==> config.mk <==
export PLATFORM = asap7
export DESIGN_NAME = sync_fifo_prog_flat
export DESIGN_NICKNAME = d
export VERILOG_FILES = /design/src/rtl/sync_fifo_pkg.sv /design/src/rtl/sync_fifo_prog_if.sv /design/src/rtl/sync_fifo_mem.sv /design/src/rtl/sync_fifo_prog.sv /design/src/flat_wrapper.sv
export SDC_FILE = /design/constraint.sdc
export NUM_CORES = 1
export LEC_CHECK = 0
export ABC_CLOCK_PERIOD_IN_PS = 810
export BUFFER_PORTS_ARGS = -buffer_cell BUFx2_ASAP7_75t_R
export CAP_MARGIN = 0
export CORE_MARGIN = 1.2
export CORE_UTILIZATION = 69
export CORNER = TC
export CTS_BUF_LIST = BUFx4_ASAP7_75t_R
export DETAILED_ROUTE_END_ITERATION = 10
export PLACE_DENSITY = 0.89
export RECOVER_POWER = 50
export SLEW_MARGIN = 40
export SYNTH_ARGS = -nofsm -noshare
export SYNTH_HDL_FRONTEND = slang
export SYNTH_SLANG_ARGS = --single-unit
==> constraint.sdc <==
# times in ps, capacitances in fF
create_clock -name i_clk -period 810 [get_ports i_clk]
set_clock_uncertainty 10 [all_clocks]
set_input_delay 121.5 -clock i_clk [delete_from_list [all_inputs] [get_ports i_clk]]
set_output_delay 121.5 -clock i_clk [all_outputs]
set_load 5 [all_outputs]
==> src/rtl/sync_fifo_pkg.sv <==
// Shared types and sizing helpers for the programmable synchronous FIFO.
//   clog2  : ceiling log2 for sizing address fields
//   cnt_w  : pointer/count width for a given depth (address width + 1)
//   fifo_flags_t : registered status flag vector
package sync_fifo_pkg;

  function automatic int clog2(input int n);
    int r;
    for (r = 0; (1 << r) < n; r++) begin end
    return r;
  endfunction

  // One extra bit so a full FIFO (count == DEPTH) is representable
  // and pointers can distinguish full from empty.
  function automatic int cnt_w(input int depth);
    return clog2(depth) + 1;
  endfunction

  typedef struct packed {
    logic overflow;
    logic underflow;
    logic almost_full;
    logic almost_empty;
    logic full;
    logic empty;
  } fifo_flags_t;

  localparam fifo_flags_t FLAGS_RST = '{
    overflow: 1'b0, underflow: 1'b0, almost_full: 1'b0,
    almost_empty: 1'b1, full: 1'b0, empty: 1'b1
  };

endpackage

==> src/rtl/sync_fifo_prog_if.sv <==
// Producer/consumer bundle for sync_fifo_prog.
//   master : drives write/read requests, thresholds, error clear
//   slave  : the FIFO; returns read data, occupancy and status flags
interface sync_fifo_prog_if #(
  parameter int WIDTH = 8,
  parameter int DEPTH = 32
);
  import sync_fifo_pkg::*;
  localparam int CW = cnt_w(DEPTH);

  logic             i_we;
  logic [WIDTH-1:0] i_wdata;
  logic             i_re;
  logic [CW-1:0]    i_af_level;
  logic [CW-1:0]    i_ae_level;
  logic             i_clr_err;
  logic [WIDTH-1:0] o_rdata;
  logic             o_rvalid;
  logic             o_full;
  logic             o_empty;
  logic             o_almost_full;
  logic             o_almost_empty;
  logic [CW-1:0]    o_count;
  logic             o_overflow;
  logic             o_underflow;

  modport master (
    output i_we, i_wdata, i_re, i_af_level, i_ae_level, i_clr_err,
    input  o_rdata, o_rvalid, o_full, o_empty, o_almost_full, o_almost_empty,
           o_count, o_overflow, o_underflow
  );

  modport slave (
    input  i_we, i_wdata, i_re, i_af_level, i_ae_level, i_clr_err,
    output o_rdata, o_rvalid, o_full, o_empty, o_almost_full, o_almost_empty,
           o_count, o_overflow, o_underflow
  );
endinterface

==> src/rtl/sync_fifo_mem.sv <==
// DEPTH x WIDTH storage for sync_fifo_prog.
//   clk/we/waddr/wdata : synchronous write port
//   raddr/rdata        : asynchronous read port
// Contents are not reset.
module sync_fifo_mem
  import sync_fifo_pkg::*;
#(
  parameter int WIDTH = 8,
  parameter int DEPTH = 32,
  localparam int AW   = clog2(DEPTH)
) (
  input  logic             clk,
  input  logic             we,
  input  logic [AW-1:0]    waddr,
  input  logic [WIDTH-1:0] wdata,
  input  logic [AW-1:0]    raddr,
  output logic [WIDTH-1:0] rdata
);
  logic [WIDTH-1:0] mem [DEPTH];

  always_ff @(posedge clk)
    if (we) mem[waddr] <= wdata;

  assign rdata = mem[raddr];
endmodule

==> src/rtl/sync_fifo_prog.sv <==
// Single-clock FIFO with occupancy count, runtime almost-full/almost-empty
// thresholds and sticky overflow/underflow flags.
//   i_clk, i_resetn : clock, async active-low reset (sync release expected)
//   bus (slave)     : write/read requests, thresholds, error clear, read data,
//                     count and status flags
// Build option SYNC_FIFO_FWFT_EN: first-word-fall-through read (head word shown
// combinationally, i_re acknowledges it). Default: registered read, 1-cycle latency.
module sync_fifo_prog
  import sync_fifo_pkg::*;
#(
  parameter int WIDTH = 8,
  parameter int DEPTH = 32
) (
  input  logic            i_clk,
  input  logic            i_resetn,
  sync_fifo_prog_if.slave bus
);
  localparam int AW = clog2(DEPTH);
  localparam int PW = AW + 1;

  logic [PW-1:0]    wptr, rptr, count, count_nxt;
  fifo_flags_t      flags, flags_nxt;
  logic             wr_ok, rd_ok;
  logic [WIDTH-1:0] mem_rd;

  // Acceptance uses the registered flags of the current cycle.
  assign wr_ok = bus.i_we & ~flags.full;
  assign rd_ok = bus.i_re & ~flags.empty;

  always_comb begin
    count_nxt = count;
    case ({wr_ok, rd_ok})
      2'b10:   count_nxt = count + PW'(1);
      2'b01:   count_nxt = count - PW'(1);
      default: count_nxt = count;
    endcase
    flags_nxt.full         = (count_nxt == PW'(DEPTH));
    flags_nxt.empty        = (count_nxt == '0);
    flags_nxt.almost_full  = (count_nxt >= bus.i_af_level);
    flags_nxt.almost_empty = (count_nxt <= bus.i_ae_level);
    // A fresh error outranks a clear in the same cycle.
    flags_nxt.overflow     = (bus.i_we & flags.full)  | (flags.overflow  & ~bus.i_clr_err);
    flags_nxt.underflow    = (bus.i_re & flags.empty) | (flags.underflow & ~bus.i_clr_err);
  end

  always_ff @(posedge i_clk or negedge i_resetn)
    if (!i_resetn) begin
      wptr  <= '0;
      rptr  <= '0;
      count <= '0;
      flags <= FLAGS_RST;
    end else begin
      if (wr_ok) wptr <= wptr + PW'(1);
      if (rd_ok) rptr <= rptr + PW'(1);
      count <= count_nxt;
      flags <= flags_nxt;
    end

  sync_fifo_mem #(.WIDTH(WIDTH), .DEPTH(DEPTH)) u_mem (
    .clk   (i_clk),
    .we    (wr_ok),
    .waddr (wptr[AW-1:0]),
    .wdata (bus.i_wdata),
    .raddr (rptr[AW-1:0]),
    .rdata (mem_rd)
  );

`ifdef SYNC_FIFO_FWFT_EN
  // Head word is always on the output; i_re just advances rptr.
  assign bus.o_rdata  = mem_rd;
  assign bus.o_rvalid = ~flags.empty;
`else
  logic [WIDTH-1:0] rdata_q;
  logic             rvalid_q;

  // rdata holds the last word read; rvalid pulses for one cycle per read.
  always_ff @(posedge i_clk or negedge i_resetn)
    if (!i_resetn) begin
      rdata_q  <= '0;
      rvalid_q <= 1'b0;
    end else begin
      if (rd_ok) rdata_q <= mem_rd;
      rvalid_q <= rd_ok;
    end

  assign bus.o_rdata  = rdata_q;
  assign bus.o_rvalid = rvalid_q;
`endif

  assign bus.o_count        = count;
  assign bus.o_full         = flags.full;
  assign bus.o_empty        = flags.empty;
  assign bus.o_almost_full  = flags.almost_full;
  assign bus.o_almost_empty = flags.almost_empty;
  assign bus.o_overflow     = flags.overflow;
  assign bus.o_underflow    = flags.underflow;
endmodule

==> src/flat_wrapper.sv <==
// flat-port wrapper written by rule: the top's interface ports become plain ports
module sync_fifo_prog_flat import sync_fifo_pkg::*;
#(
  parameter int WIDTH = 8,
  parameter int DEPTH = 32
)
  (i_clk, i_resetn, bus_i_we, bus_i_wdata, bus_i_re, bus_i_af_level, bus_i_ae_level, bus_i_clr_err, bus_o_rdata, bus_o_rvalid, bus_o_full, bus_o_empty, bus_o_almost_full, bus_o_almost_empty, bus_o_count, bus_o_overflow, bus_o_underflow);
  sync_fifo_prog_if #(.WIDTH(WIDTH), .DEPTH(DEPTH)) bus_i ();
  input  logic i_clk;
  input  logic i_resetn;
  input wire logic [$bits(bus_i.i_we)-1:0] bus_i_we;
  input wire logic [$bits(bus_i.i_wdata)-1:0] bus_i_wdata;
  input wire logic [$bits(bus_i.i_re)-1:0] bus_i_re;
  input wire logic [$bits(bus_i.i_af_level)-1:0] bus_i_af_level;
  input wire logic [$bits(bus_i.i_ae_level)-1:0] bus_i_ae_level;
  input wire logic [$bits(bus_i.i_clr_err)-1:0] bus_i_clr_err;
  output wire logic [$bits(bus_i.o_rdata)-1:0] bus_o_rdata;
  output wire logic [$bits(bus_i.o_rvalid)-1:0] bus_o_rvalid;
  output wire logic [$bits(bus_i.o_full)-1:0] bus_o_full;
  output wire logic [$bits(bus_i.o_empty)-1:0] bus_o_empty;
  output wire logic [$bits(bus_i.o_almost_full)-1:0] bus_o_almost_full;
  output wire logic [$bits(bus_i.o_almost_empty)-1:0] bus_o_almost_empty;
  output wire logic [$bits(bus_i.o_count)-1:0] bus_o_count;
  output wire logic [$bits(bus_i.o_overflow)-1:0] bus_o_overflow;
  output wire logic [$bits(bus_i.o_underflow)-1:0] bus_o_underflow;
  assign bus_i.i_we = bus_i_we;
  assign bus_i.i_wdata = bus_i_wdata;
  assign bus_i.i_re = bus_i_re;
  assign bus_i.i_af_level = bus_i_af_level;
  assign bus_i.i_ae_level = bus_i_ae_level;
  assign bus_i.i_clr_err = bus_i_clr_err;
  assign bus_o_rdata = bus_i.o_rdata;
  assign bus_o_rvalid = bus_i.o_rvalid;
  assign bus_o_full = bus_i.o_full;
  assign bus_o_empty = bus_i.o_empty;
  assign bus_o_almost_full = bus_i.o_almost_full;
  assign bus_o_almost_empty = bus_i.o_almost_empty;
  assign bus_o_count = bus_i.o_count;
  assign bus_o_overflow = bus_i.o_overflow;
  assign bus_o_underflow = bus_i.o_underflow;
  sync_fifo_prog #(.WIDTH(WIDTH), .DEPTH(DEPTH)) u_core (.i_clk(i_clk), .i_resetn(i_resetn), .bus(bus_i));
endmodule
==> asap7_excerpts/config.mk <==
# From asap7/config.mk (excerpt)
# The design's config.mk overrides what is set with ?=.
export DONT_USE_CELLS          = *x1p*_ASAP7* *xp*_ASAP7*
export DONT_USE_CELLS          += SDF* ICG*
export MIN_ROUTING_LAYER       ?= M2
export MIN_CLK_ROUTING_LAYER   ?= M4
export MAX_ROUTING_LAYER       ?= M7
==> asap7_excerpts/tech.lef <==
# From asap7/lef/asap7_tech_1x_201209.lef (excerpt)
LAYER M2
  TYPE ROUTING ;
  DIRECTION HORIZONTAL ;
  WIDTH 0.018 ;
  PITCH 0.045 0.036 ;
END M2
LAYER M3
  TYPE ROUTING ;
  DIRECTION VERTICAL ;
  PITCH 0.036 ;
  WIDTH 0.018 ;
END M3
LAYER M4
  TYPE ROUTING ;
  DIRECTION HORIZONTAL ;
  PITCH 0.048 ;
  WIDTH 0.024 ;
END M4
LAYER M5
  TYPE ROUTING ;
  DIRECTION VERTICAL ;
  PITCH 0.048 ;
  WIDTH 0.024 ;
END M5
LAYER M6
  TYPE ROUTING ;
  DIRECTION HORIZONTAL ;
  PITCH 0.064 ;
  WIDTH 0.032 ;
END M6
LAYER M7
  TYPE ROUTING ;
  DIRECTION VERTICAL ;
  PITCH 0.064 ;
  WIDTH 0.032 ;
  TYPE ROUTING ;
  DIRECTION VERTICAL ;
END M7
# From asap7/lef/asap7sc7p5t_28_R_1x_220121a.lef (excerpt)
SITE asap7sc7p5t
  CLASS CORE ;
  SIZE 0.054 BY 0.270 ;
END asap7sc7p5t
==> asap7_excerpts/setRC.tcl <==
# From asap7/setRC.tcl (excerpt)
# Resistance in kohm and capacitance in fF, per um of wire. Final timing uses extracted values instead.
set_layer_rc -layer M2 -resistance 4.62311E-02 -capacitance 1.84542E-01
set_layer_rc -layer M3 -resistance 3.63251E-02 -capacitance 1.53955E-01
set_layer_rc -layer M4 -resistance 2.03083E-02 -capacitance 1.89434E-01
set_layer_rc -layer M5 -resistance 1.93005E-02 -capacitance 1.71593E-01
set_layer_rc -layer M6 -resistance 1.18619E-02 -capacitance 1.76146E-01
set_layer_rc -layer M7 -resistance 1.25311E-02 -capacitance 1.47030E-01
set_wire_rc -signal -resistance 3.23151E-02 -capacitance 1.73323E-01
set_wire_rc -clock -resistance 5.13971E-02 -capacitance 1.44549E-01
==> asap7_excerpts/cells.lib <==
/* Excerpt of the cell library that the flow read, with its values unchanged. Cells: for some kinds
   of gate, the type with the most instances after synthesis (run 1). It also covers part of the
   worst setup path after synthesis (run 1). Delay tables are given for some arcs of that path, cut
   to the rows and columns near its slews and loads. Of an arc's conditions, only those that set its
   delay on the path are kept. The other tables are samples, cut to their first index points. Units
   and nominal conditions, the same in each file, are given once. Other cells, attributes and tables
   are omitted. */
/* asap7/lib/NLDM/asap7sc7p5t_AO_RVT_TT_nldm_211120.lib.gz */
library (asap7sc7p5t_AO_RVT_TT_nldm_211120) {
  delay_model : table_lookup;
  capacitive_load_unit (1,ff);
  leakage_power_unit : "1pW";
  time_unit : "1ps";
  voltage_unit : "1V";
  nom_temperature : 25;
  nom_voltage : 0.7;
  operating_conditions (PVT_0P7V_25C) {
    process : 1;
    temperature : 25;
    voltage : 0.7;
  }
  lu_table_template (delay_template_7x7_x1) {
    variable_1 : input_net_transition;
    variable_2 : total_output_net_capacitance;
  }
  cell (AOI22x1_ASAP7_75t_R) {
    area : 0.1458;
    pin (Y) {
      direction : output;
      function : "(!A1 * !B1) + (!A1 * !B2) + (!A2 * !B1) + (!A2 * !B2)";
      timing () {
        related_pin : "B1";
        timing_sense : negative_unate;
        timing_type : combinational;
        when : "(!A1 * A2 * B2)";
        cell_rise (delay_template_7x7_x1) {
          index_1 ("5, 10, 20");
          index_2 ("0.72, 1.44");
          values ( \
            "12.5369, 15.367", \
            "13.9653, 16.807", \
            "16.6124, 19.5234" \
          );
        }
      }
    }
    pin (A1) {
      direction : input;
      capacitance : 1.07125;
    }
    pin (A2) {
      direction : input;
      capacitance : 1.20547;
    }
    pin (B1) {
      direction : input;
      capacitance : 0.977455;
    }
    pin (B2) {
      direction : input;
      capacitance : 1.12135;
    }
  }
}
/* asap7/lib/NLDM/asap7sc7p5t_INVBUF_RVT_TT_nldm_220122.lib.gz */
library (asap7sc7p5t_INVBUF_RVT_TT_nldm_211120) {
  lu_table_template (delay_template_7x7_x1) {
    variable_1 : input_net_transition;
    variable_2 : total_output_net_capacitance;
  }
  cell (BUFx6f_ASAP7_75t_R) {
    area : 0.1458;
    pin (Y) {
      direction : output;
      function : "A";
      timing () {
        related_pin : "A";
        timing_sense : positive_unate;
        timing_type : combinational;
        cell_fall (delay_template_7x7_x1) {
          index_1 ("10, 20, 40");
          index_2 ("2.88, 5.76");
          values ( \
            "17.6858, 19.9362", \
            "21.2604, 23.4789", \
            "27.2737, 29.6023" \
          );
        }
      }
    }
    pin (A) {
      direction : input;
      capacitance : 1.20287;
    }
  }
  cell (INVx1_ASAP7_75t_R) {
    area : 0.04374;
    leakage_power () {
      value : 51.1588;
    }
    pin (Y) {
      direction : output;
      function : "!A";
      timing () {
        related_pin : "A";
        timing_sense : negative_unate;
        timing_type : combinational;
        cell_fall (delay_template_7x7_x1) {
          index_1 ("5, 10, 20, 40, 80");
          index_2 ("0.72, 1.44, 2.88");
          values ( \
            "6.00518, 8.39622, 13.0781", \
            "7.71302, 10.1596, 14.8368", \
            "10.1061, 13.3743, 18.4017", \
            "13.269, 17.8226, 24.5832", \
            "17.3575, 23.7179, 33.1966" \
          );
        }
      }
    }
    pin (A) {
      direction : input;
      capacitance : 0.619928;
    }
  }
}
/* asap7/lib/NLDM/asap7sc7p5t_SEQ_RVT_TT_nldm_220123.lib */
library (asap7sc7p5t_SEQ_RVT_TT_nldm_220123) {
  power_lut_template (passive_power_template_7x1) {
    variable_1 : input_transition_time;
  }
  cell (DFFHQNx1_ASAP7_75t_R) {
    area : 0.2916;
    leakage_power () {
      value : 229.737;
    }
    pin (QN) {
      direction : output;
      function : "IQN";
    }
    pin (CLK) {
      direction : input;
      capacitance : 0.474736;
      internal_power () {
        when : "(!D * !QN)";
        fall_power (passive_power_template_7x1) {
          index_1 ("5, 10, 20");
          values ( \
            "0.573837, 0.570405, 0.564506" \
          );
        }
      }
    }
    pin (D) {
      direction : input;
      capacitance : 0.558822;
    }
    ff (IQN,IQNN) {
      clocked_on : "CLK";
      next_state : "!D";
    }
  }
}
/* asap7/lib/NLDM/asap7sc7p5t_SIMPLE_RVT_TT_nldm_211120.lib.gz */
library (asap7sc7p5t_SIMPLE_RVT_TT_nldm_211120) {
  lu_table_template (delay_template_7x7_x1) {
    variable_1 : input_net_transition;
    variable_2 : total_output_net_capacitance;
  }
  cell (MAJx2_ASAP7_75t_R) {
    area : 0.13122;
    pin (Y) {
      direction : output;
      function : "(A * B) + (A * C) + (B * C)";
      timing () {
        related_pin : "C";
        timing_sense : positive_unate;
        timing_type : combinational;
        when : "(A * !B)";
        cell_rise (delay_template_7x7_x1) {
          index_1 ("10, 20");
          index_2 ("1.44, 2.88");
          values ( \
            "24.3646, 28.1007", \
            "26.8897, 30.6036" \
          );
        }
      }
    }
    pin (A) {
      direction : input;
      capacitance : 0.597618;
    }
    pin (B) {
      direction : input;
      capacitance : 1.12771;
    }
    pin (C) {
      direction : input;
      capacitance : 0.95901;
    }
  }
  cell (NAND2x1_ASAP7_75t_R) {
    area : 0.08748;
    leakage_power () {
      value : 91.2355;
    }
    pin (Y) {
      direction : output;
      function : "(!A) + (!B)";
      timing () {
        related_pin : "A";
        timing_sense : negative_unate;
        timing_type : combinational;
        cell_rise (delay_template_7x7_x1) {
          index_1 ("5, 10, 20");
          index_2 ("2.88, 5.76");
          values ( \
            "19.1228, 30.5845", \
            "20.9162, 32.3863", \
            "24.5881, 36.0576" \
          );
        }
      }
    }
    pin (A) {
      direction : input;
      capacitance : 0.990183;
    }
    pin (B) {
      direction : input;
      capacitance : 0.990331;
    }
  }
  cell (OR4x1_ASAP7_75t_R) {
    area : 0.10206;
    pin (Y) {
      direction : output;
      function : "(A) + (B) + (C) + (D)";
      timing () {
        related_pin : "C";
        timing_sense : positive_unate;
        timing_type : combinational;
        cell_fall (delay_template_7x7_x1) {
          index_1 ("10, 20, 40");
          index_2 ("0.72, 1.44");
          values ( \
            "37.0221, 41.0928", \
            "39.0437, 43.1296", \
            "42.902, 46.9748" \
          );
        }
      }
    }
    pin (A) {
      direction : input;
      capacitance : 0.596175;
    }
    pin (B) {
      direction : input;
      capacitance : 0.551855;
    }
    pin (C) {
      direction : input;
      capacitance : 0.547777;
    }
    pin (D) {
      direction : input;
      capacitance : 0.567232;
    }
  }
}
Use of the excerpt's cells after synthesis (run 1)
- instances and area (library cell ; count ; area of all instances (µm²)):
    NAND2x1 ; 260 ; 22.745
    DFFHQNx1 ; 256 ; 74.650
    INVx1 ; 166 ; 7.261
    BUFx6f ; 3 ; 0.437
    MAJx2 ; 2 ; 0.262
    OR4x1 ; 2 ; 0.204
    AOI22x1 ; 1 ; 0.146
    types not in the excerpt (31) ; 928 ; 96.826
    all cells ; 1618 ; 202.531

Worst setup path after synthesis (run 1), arc by arc
No wires, ideal clock.
- path type: input to register
- input arrival: 121.5 ps
- arcs (library cell ; pins ; edge in and out ; input slew (ps) ; output load (fF) ; arc delay (ps)):
    NAND2x1 ; A to Y ; fall to rise ; 0.0 ; 4.13 ; 22.3
    AND2x2 ; B to Y ; rise to rise ; 44.6 ; 1.18 ; 29.3
    INVx1 ; A to Y ; rise to fall ; 11.8 ; 1.49 ; 10.9
    FAx1 ; CI to CON ; fall to rise ; 12.9 ; 2.25 ; 33.2
    INVx1 ; A to Y ; rise to fall ; 66.8 ; 1.60 ; 22.7
    OA211x2 ; A1 to Y ; fall to fall ; 25.5 ; 0.55 ; 34.2
    OR4x1 ; C to Y ; fall to fall ; 12.7 ; 1.20 ; 40.3
    BUFx6f ; A to Y ; fall to fall ; 17.5 ; 5.42 ; 22.3
    AOI22x1 ; B1 to Y ; fall to rise ; 11.0 ; 0.55 ; 13.6
    AND3x1 ; C to Y ; rise to rise ; 19.4 ; 0.54 ; 25.0
    OR4x1 ; C to Y ; rise to rise ; 11.5 ; 0.96 ; 17.7
    MAJx2 ; C to Y ; rise to rise ; 12.2 ; 0.96 ; 23.7
    MAJx2 ; C to Y ; rise to rise ; 10.7 ; 0.56 ; 22.3
- arrival: 438.9 ps
- required time: 781.1 ps
- setup slack: 342.2 ps

==> results of run 1 <==
## metrics by stage
stage               hold slack [ps]  cell area [µm²]
floorplan                      53.3              204
global placement               54.6              201
detailed placement             54.8              202
CTS                            36.2              209
global route                   33.9              209
finish                         35.7              209
## registers in the layout, summed over array words and instances, names as in the netlist
| register | count |
|---|---|
| u_core.bus.o_rdata | 8 |
| u_core.rptr | 5 |
| u_core.u_mem.mem | 256 |
| u_core.bus.o_almost_empty | 1 |
| u_core.bus.o_almost_full | 1 |
| u_core.bus.o_underflow | 1 |
| u_core.wptr | 5 |
| u_core.bus.o_rvalid | 1 |
| u_core.bus.o_overflow | 1 |
| u_core.bus.o_full | 1 |
| u_core.bus.o_empty | 1 |
| u_core.bus.o_count | 6 |
## cells in the final DEF, fill, tap and decap left out, drive strengths merged, types with 13 or more instances in the layout
master,n
DFFHQN,256
OA211,129
DFFASRHQN,31
BUF,127
XNOR2,13
AND2,17
AO21,155
NAND2,261
OR3,91
OA21,131
TIEHI,31
INV,172
NOR2,123
AND3,63
## cells in the mapped netlist (all sizes together) (10+ instances only)
library cell,n,area share
NAND2,261,0.11
DFFHQN,256,0.37
AND3,63,0.027
OA21,131,0.066
AND2,17,0.0079
XNOR2,13,0.010
AO21,155,0.067
BUF,134,0.052
OA211,129,0.074
OR3,91,0.039
INV,169,0.037
OR2,10,0.0043
DFFASRHQN,31,0.058
NOR2,123,0.053
## cell type report
class                      count  area [µm²]  area share
timing repair buffer          53        4.75      0.0227
clock buffer                  74        7.55      0.0361
sequential                   287        86.4       0.413
multi-input combinational   1027        97.9       0.468
clock inverter                 3       0.175    0.000836
tap                          124        3.62      0.0173
tie                           31        1.36     0.00648
inverter                     169        7.42      0.0355
## metal layers
layer / global-route usage / vias up / share of wire
M7: 0 / - / 0
M6: 0 / 0 / 0
M5: 0.0272 / 0 / 0.031
M4: 0.0302 / 130 / 0.13
M3: 0.224 / 1032 / 0.46
M2: 0.293 / 7115 / 0.37
M1: - / 5300 / -
## worst max-delay path, cell delays in order, from the launching register on
cell and delay (ps):
DFFASRHQNx1 65, NAND2x1 59, INVx1 82, AND2x2 48
INVx1 13, FAx1 81, INVx1 21, AO21x1 20
OR2x2 18, AO21x1 20, AO221x1 29, AND4x1 31
AO221x1 28, OA21x2 22
## cell families (layout without fill, tap and decap cells)
family          count (synthesis)  after routing  share of synthesized area
flops                         287            287                      0.427
other cells                     1             31                   0.000216
buf+inv                       303            299                     0.0889
simple gates                  581            581                      0.254
xor+xnor                       13             13                     0.0104
compound gates                430            430                      0.217
fa+ha+maj                       3              3                    0.00230
## power by group through the flow
stage                     Sequential, W  Combinational [W]  Clock [W]
after floorplan                0.000919           0.000951          0
after global placement         0.000942           0.000998          0
after detailed placement       0.000945            0.00102          0
after CTS                      0.000930            0.00102   0.000307
after global routing           0.000942            0.00108   0.000323
final                          0.000930            0.00103   0.000307
## worst min-delay path by stage
stage / endpoint / slack (ps) / depth (start not counted)
6_report: u_core.bus.o_rdata[2] / 36 / 1
5_1_grt: u_core.bus.o_overflow / 34 / 3
4_1_cts: u_core.rptr[2] / 36 / 1
3_5_place_dp: u_core.u_mem.mem[25][4] / 55 / 2
3_3_place_gp: u_core.u_mem.mem[25][4] / 55 / 2
2_1_floorplan: u_core.u_mem.mem[25][1] / 53 / 2
==> run metrics, run 1 <==
GRT Total Usage 0.117; drc violations 0; Leakage approximately 160 nW; Initial DRC Count 346; Worst Path Arrival approximately 640 ps; TritonCTS clock tree built; VDD IR-drop max between 3 and 4 mV; CP max FO 17; Num CTS Buffers slightly below 50; fin. max-slew vios 0; Placer Congestion a little over 0.6; worst setup path start u_core.bus.o_empty; Worst Reg-to-Reg Cells 13; PD cells between 10000 and 15000 mW/mm²; Die Y 19.5 µm; count of buffers from port buffering 45; DR WL/cell 2.14 µm; status completed; DRT M2 WL about 1400 µm; CTS Sinks 287; vias in the first global route between 10000 and 15000; synthesized flop and latch total about 290; Distinct cells, synth 38; Reg2Reg Capture Point u_core.bus.o_almost_empty; M4 WL a little over 500 µm; post-CTS sizing 0; # setup viols final 0; M3 wire len between 1500 and 2000 µm; Post-CTS Hold Buffers 0; fmax 1.76 GHz; total power around 0.0023 W; CP Class reg -> reg; Final period util 0.703; TritonRoute pass-1 iters 6; syn avg cell area roughly 0.13 µm²; Final Hold Fails 0; crit end category register; postcts setup bufs 0; WL final ~3800 µm; worst reg2reg path startpoint u_core.bus.o_empty; Synth Instances 1618; non-filler instance count after layout 1768; Bufs on Longest Clock Path 3; antenna-violating nets left 0; GRT overflow 0; Placed Cells incl. Taps 1691; Seq pwr share 0.409; Initial Util 0.709; Reg2Reg Setup Slack about 240 ps; Vias/cell around 7.7; Filler Cells Inserted 1357; worst-skew pair later-pin latency about 98 ps; RSZ-0062 raised after global routing false; via count approximately 14000; Post-synth top flop DFFHQNx1; root buf cell BUFx4; Sw Share 0.344; Net Sw Power roughly 0.00078 W; FP Rows 62; fin worst setup slack about 240 ps; ant diodes 0; core footprint ~290 µm²; clock group share of total power 0.135; Die ar. between 300 and 400 µm²; nets 1644; post-DP HPWL roughly 2400 µm; Min-Delay Path Class in -> async; Final TNS setup 0 ps; part of the Yosys area used for sequential elements 0.427; Core Util, Final 0.732; pin count of the biggest net entering global routing 75; Syn. warnings 1; die width 19.5 µm; Worst Max-Slew Pin Slew between 200 and 250 ps; WP data required 881 ps; ys async rst share 0.108; crit path capture u_core.bus.o_almost_empty; Int Pwr 0.00149 W; I/O pin count 46; first-pass GRT wire length 5970 µm; setup slack at placement between 200 and 300 ps; MaxCap Viol Count 0; Post-Syn Area 203 µm²; CTS clk-pin slew, worst paths ~19 ps; min Tclk post-route approximately 570 ps; Comb power frac 0.455; worst slew margin relative to its limit 0.251; share of cells above drive strength 1 0.265; Worst setup SP type register; area added between synthesis and finish 3.28%; H-tree depth 2
No activity file was read; power rests on OpenSTA's default activity.
==> inputs of run 2 (changes only) <==
--- a/config.mk
+++ b/config.mk
@@ -5,15 +5,16 @@
 export SDC_FILE = /design/constraint.sdc
 export NUM_CORES = 1
 export LEC_CHECK = 0
-export ABC_CLOCK_PERIOD_IN_PS = 810
+export ABC_AREA = 1
+export ABC_CLOCK_PERIOD_IN_PS = 465
 export BUFFER_PORTS_ARGS = -buffer_cell BUFx2_ASAP7_75t_R
 export CAP_MARGIN = 0
 export CORE_MARGIN = 1.2
-export CORE_UTILIZATION = 69
+export CORE_UTILIZATION = 58
 export CORNER = TC
 export CTS_BUF_LIST = BUFx4_ASAP7_75t_R
 export DETAILED_ROUTE_END_ITERATION = 10
-export PLACE_DENSITY = 0.89
+export PLACE_DENSITY = 0.8
 export RECOVER_POWER = 50
 export SLEW_MARGIN = 40
 export SYNTH_ARGS = -nofsm -noshare
==> constraint.sdc (replaced) <==
# times in ps, capacitances in fF
create_clock -name i_clk -period 465 [get_ports i_clk]
set_clock_uncertainty 10 [all_clocks]
set_input_delay 69.75 -clock i_clk [delete_from_list [all_inputs] [get_ports i_clk]]
set_output_delay 69.75 -clock i_clk [all_outputs]
set_load 5 [all_outputs]
==> run 2 against run 1 <==
Final cell count up 5.9%. Non-clock buffer count up 70. Critical path depth down 2.
==> run metrics, run 2 <==
Worst Max-Slew Pin Slew 170 ps; GR Util M4 0.0241; crit end category register; Placer Congestion 0.598; Int Pwr 0.00233 W; FP Rows 68; Synth Instances approximately 1600; crit path capture u_core.bus.o_almost_full; GRT Total Usage 0.117; Final Cell Area roughly 220 µm²; Distinct cells, synth 39; post-synthesis compound-gate area fraction 0.296; ant diodes 0; antenna-violating nets left 0; WP data required about 540 ps; largest register by flop count u_core.u_mem.mem; worst setup path start u_core.bus.o_full; H-tree depth 2; root buf cell BUFx4; M3 usage 0.235; syn avg cell area 0.126 µm²; PD cells roughly 17000 mW/mm²; cell depth of the worst setup path 11; Initial Util 0.593; fin. max-slew vios 0; post-DP HPWL between 2000 and 3000 µm; GR Util M2 0.282; Worst path max stage delay about 73 ps; Reg2Reg Setup Slack ~38 ps; post-CTS sizing 0; DR WL/cell 2.34 µm; CP dominant cell by count NAND2x1; CP max FO 9; WL final between 4000 and 5000 µm; post-synthesis adder-cell area fraction 0.00165; clock group share of total power 0.146; Post-synth top flop DFFHQNx1; core footprint ~340 µm²; fmax 2.34 GHz; area added between synthesis and finish 7.11%; Seq pwr share 0.397; Worst path slowest cell DFFASRHQNx1; nets between 1500 and 2000; TritonCTS clock tree built; CTS Sinks ~290; vias in the first global route around 13000; Crit path max-delay family simple AND/OR/NAND/NOR gates; Net Sw Power roughly 0.0013 W; most used routing layer M2; Final period util 0.919; Synth area leader DFFHQNx1; Comb power frac 0.456; simple-gate share of the synthesized area 0.181; Syn. warnings 1; synth cell count leaders DFFHQNx1, AO21x1, INVx1; Die Y roughly 21 µm; area fraction of the dominant cell type after synthesis 0.368; count of buffers from port buffering 45; synthesized flop and latch total approximately 290; buffers and inverters on the worst path 1; Num CTS Buffers 48; Sw Share 0.363; Final TNS setup 0 ps; pin count of the biggest net entering global routing 48; max FFs per register about 260; Worst Path Arrival 500 ps; most common cell after layout, fill and taps aside DFFHQNx1; # setup viols final 0; Multi-input gate area 98.3 µm²; Leakage 178 nW; Worst Reg-to-Reg Cells 11; Initial DRC Count about 420; Placed Instance Area approximately 210 µm²; Filler Cells Inserted between 1500 and 2000; Reg area slightly below 90 µm²; worst hold slack approximately 6.2 ps; min Tclk post-route 427 ps; TritonRoute pass-1 iters 4; ys async rst share 0.108; Post-Syn Area slightly above 200 µm²; Reg2Reg Capture Point u_core.bus.o_almost_full; fin worst setup slack around 38 ps; Bufs on Longest Clock Path 3; status completed; CP Class reg -> reg; I/O pin count 46; worst-skew pair later-pin latency just over 100 ps; part of the Yosys area used for sequential elements 0.426; setup slack at placement roughly 70 ps; most frequent cells in the layout DFFHQNx1, AO21x1, INVx1; drc violations 0; Vias/cell approximately 7.6; Min-Delay Path Class in -> async; via count ~14000; share of cells above drive strength 1 0.262; worst-path cell chain NAND2x1, NAND2x2, NAND2x1, NOR2x1, NOR2x2, MAJx2, NAND2x1, AOI21x1, NAND2x1, AOI21x1, BUFx2; total power between 0.003 and 0.004 W; Worst setup SP type register; CTS clk-pin slew, worst paths 19 ps; die width 21.1 µm; Final Hold Fails 0; MaxCap Viol Count 0; largest family of logic cells by synthesized area compound AO/OA/AOI/OAI gates; xor and xnor area share after synthesis 0.00712; GRT overflow 0; first-pass GRT wire length 6780 µm; count leader, synth DFFHQNx1; worst reg2reg path startpoint u_core.bus.o_full; VDD IR-drop max about 6 mV; Die ar. around 440 µm²; worst slew margin relative to its limit 0.469; RSZ-0062 raised after global routing false; synth top area cells DFFHQNx1, OA21x2, AO21x1, NOR2x1, NAND2x1
[run 2: changes by cell type in the layout (fill, tap and decap cells not counted), moves of 32 or more]
cell	before	now
OAI21x1	5	57
OA211x2	129	15
BUFx2	48	86
BUFx3	2	34
AND3x1	63	15
NAND2x1	261	164
NOR2x1	123	187
OR3x1	90	12
OA21x2	131	204
AO21x1	155	225
INVx1	167	210
[run 2: logic make-up (layout without fill, tap and decap cells)]
logic type | Yosys count | in the layout
DFF | 287 | 287
and+or+nand+nor | 407 | 407
xor gates and xnor gates | 9 | 9
AOI/OAI and AO/OA | 581 | 581
adders and majority gates | 2 | 2
buffers and inverters | 325 | 419
other | 1 | 31
[run 2: power by group through the flow]
stage,clock [W],combinational (W),sequential [W]
CTS,0.000534,0.00166,0.00145
finish,0.000535,0.00167,0.00145
global route,0.000562,0.00173,0.00147
global placement,0,0.00163,0.00148
floorplan,0,0.00147,0.00144
detailed placement,0,0.00164,0.00148
[run 2: worst reg2reg max path, stage by stage (launching register included)]
cell and delay [ps]:
DFFASRHQNx1 73, NAND2x1 52, NAND2x2 34, NAND2x1 72
NOR2x1 51, NOR2x2 23, MAJx2 28, NAND2x1 10
AOI21x1 15, NAND2x1 12, AOI21x1 12, BUFx2 18
[run 2: layer usage]
layer / routed length (µm) / vias up
M2: 1610 / 7753
M1: - / 5429
M3: 2090 / 958
M5: 119 / 2
M6: 0 / 0
M7: 0 / -
M4: 554 / 109
[run 2: metrics by stage]
step           std cells  utilization
3_5_place_dp        1775        0.610
2_1_floorplan       1642            -
5_1_grt             1872        0.635
6_report            1872        0.635
3_3_place_gp        1773        0.609
4_1_cts             1870        0.636
[run 2: worst min-delay path by stage]
| stage | endpoint | slack, ps | cells past startpoint |
|---|---|---|---|
| final | u_core.bus.o_rdata[3] | 6 | 3 |
| after global routing | u_core.bus.o_rdata[3] | 2 | 3 |
| after CTS | u_core.bus.o_overflow | 0.1 | 3 |
| after detailed placement | u_core.u_mem.mem[20][2] | 54 | 2 |
| after global placement | u_core.u_mem.mem[10][0] | 54 | 2 |
| after floorplan | u_core.bus.o_almost_empty | 33 | 0 |
[run 2: area by class of cell]
| cell class | count | share of cell area |
|---|---|---|
| timing repair buffer | 123 | 0.0446 |
| multi-input combinational | 999 | 0.453 |
| inverter | 216 | 0.0442 |
| tap | 136 | 0.0183 |
| sequential | 287 | 0.398 |
| tie | 31 | 0.00625 |
| clock inverter | 10 | 0.00295 |
| clock buffer | 70 | 0.0329 |
[run 2: timing repair]
action	in CTS	in global routing
setup endpoints to repair	0	0
hold buffers	15	2
endpoints found under the hold margin	48	2
setup buffers	0	0
==> inputs of run 3 (changes only) <==
--- a/config.mk
+++ b/config.mk
@@ -10,11 +10,11 @@
 export BUFFER_PORTS_ARGS = -buffer_cell BUFx2_ASAP7_75t_R
 export CAP_MARGIN = 0
 export CORE_MARGIN = 1.2
-export CORE_UTILIZATION = 58
+export CORE_UTILIZATION = 50
 export CORNER = TC
 export CTS_BUF_LIST = BUFx4_ASAP7_75t_R
 export DETAILED_ROUTE_END_ITERATION = 10
-export PLACE_DENSITY = 0.8
+export PLACE_DENSITY = 0.71
 export RECOVER_POWER = 50
 export SLEW_MARGIN = 40
 export SYNTH_ARGS = -nofsm -noshare
==> run 3 against run 2 <==
Setup slack better by 5.3 ps. Cell area grew 0.54%. Global-route usage is 1.1 points lower. Final cell count is 0.91% higher. Register-to-register slack better by 5 ps. First-iteration DRC count is 22% lower. Via count shrank 1.0%. Maximum frequency grew 1.3%. Sequential cell count unchanged.
==> run metrics, run 3 (same netlist as run 2, synthesis figures left out) <==
Final period util 0.907; Final Hold Fails 0; vias in the first global route roughly 13000; Placer Congestion 0.604; MaxCap Viol Count 0; Reg area a little under 90 µm²; drc violations 0; worst setup path start u_core.bus.o_full; core footprint about 400 µm²; post-DP HPWL just under 3000 µm; crit path capture u_core.bus.o_almost_full; largest register by flop count u_core.u_mem.mem; total power between 0.003 and 0.004 W; antenna-violating nets left 0; most frequent cells in the layout DFFHQNx1, AO21x1, INVx1; WL final about 4500 µm; worst hold slack around 9 ps; Final TNS setup 0 ps; H-tree depth 2; DR WL/cell 2.37 µm; WP data required 536 ps; Bufs on Longest Clock Path 3; I/O pin count 46; Reg2Reg Setup Slack 43 ps; worst reg2reg path startpoint u_core.bus.o_full; Worst Reg-to-Reg Cells 12; nets between 1500 and 2000; fin. max-slew vios 0; Min-Delay Path Class in -> async; fmax about 2.4 GHz; Leakage 179 nW; worst-skew pair later-pin latency around 100 ps; Die ar. between 500 and 600 µm²; Core Util, Final 0.544; count of buffers from port buffering 45; VDD IR-drop max between 6 and 7 mV; crit end category register; Worst setup SP type register; Worst Max-Slew Pin Slew between 200 and 250 ps; ant diodes 0; Die Y 22.5 µm; min Tclk post-route approximately 420 ps; PD cells ~17000 mW/mm²; CTS Sinks 287; root buf cell BUFx4; max FFs per register roughly 260; area added between synthesis and finish 7.69%; pin count of the biggest net entering global routing 69; most common cell after layout, fill and taps aside DFFHQNx1; CP Class reg -> reg; GRT Total Usage 0.106; Filler Cells Inserted 2170; CP max FO 9; TritonCTS clock tree built; TritonRoute pass-1 iters 4; first-pass GRT wire length 6810 µm; Initial DRC Count ~330; worst slew margin relative to its limit 0.307; Worst Path Arrival approximately 490 ps; status completed; FP Rows 74; Reg2Reg Capture Point u_core.bus.o_almost_full; CTS clk-pin slew, worst paths 17 ps; Vias/cell approximately 7.5; share of cells above drive strength 1 0.264; RSZ-0062 raised after global routing false; via count ~14000; Num CTS Buffers 50; post-CTS sizing 0; # setup viols final 0; Post-CTS Hold Buffers 15; Multi-input gate area 98.3 µm²; postcts setup bufs 0; Initial Util 0.505; GRT overflow 0; die width ~23 µm
==> run 3: changes by cell type in the layout (fill, tap and decap cells not counted), sizes merged <==
cell / delta
INV: -8
BUF: +13
==> run 3: layout make-up <==
cell class	instances	share of cell area
Multi-Input combinational cell	999	0.450
Sequential cell	287	0.396
Timing Repair Buffer	125	0.0454
Inverter	216	0.0440
Clock buffer	81	0.0379
Tap cell	148	0.0198
Tie cell	31	0.00621
Clock inverter	2	0.000534
==> run 3: stage by stage <==
step | setup slack [ps] | cell area, µm² | instances
6_report | 43.1 | 218 | 1889
5_1_grt | 30.1 | 218 | 1889
4_1_cts | 73.2 | 219 | 1887
3_5_place_dp | 67.1 | 209 | 1789
3_3_place_gp | 73.5 | 209 | 1787
2_1_floorplan | 110 | 204 | 1642
==> run 3: worst min-delay path by stage <==
| stage | startpoint | end | cells after the start | slack (ps) |
|---|---|---|---|---|
| after floorplan | i_resetn | u_core.bus.o_almost_empty | 0 | 33 |
| after global placement | u_core.u_mem.mem[26][5] | u_core.u_mem.mem[26][5] | 2 | 54 |
| after detailed placement | u_core.u_mem.mem[23][0] | u_core.u_mem.mem[23][0] | 2 | 54 |
| after CTS | bus_i_we | u_core.bus.o_overflow | 3 | 1 |
| after global routing | bus_i_wdata[0] | u_core.u_mem.mem[21][0] | 2 | 0.8 |
| final | i_resetn | u_core.bus.o_count[3] | 3 | 9 |
==> run 3: report_power, final <==
group	switching, W	internal (W)	leakage (nW)
clock	0.000258	0.000308	9.77
combinational	0.000897	0.000783	106
sequential	0.000162	0.00127	62.8
total	0.00132	0.00236	179
==> run 3: routing by layer <==
metal	up-vias	global-route usage	wire, µm
M1	5438	-	-
M2	7706	0.265	1780
M3	860	0.204	2050
M4	101	0.0238	539
M5	0	0.0233	111
M6	0	0	0
M7	-	0	0
==> run 3: worst max-delay path, stage by stage (launching register included) <==
cell and delay [ps]:
DFFASRHQNx1 69, NAND2x1 49, NAND2x2 34, NAND2x1 71, INVx5 25, AOI21x1 19, AOI21x1 28, NOR2x1 19
NOR2x1 17, AOI21x1 16, NAND2x1 12, AOI21x1 12, BUFx2 18
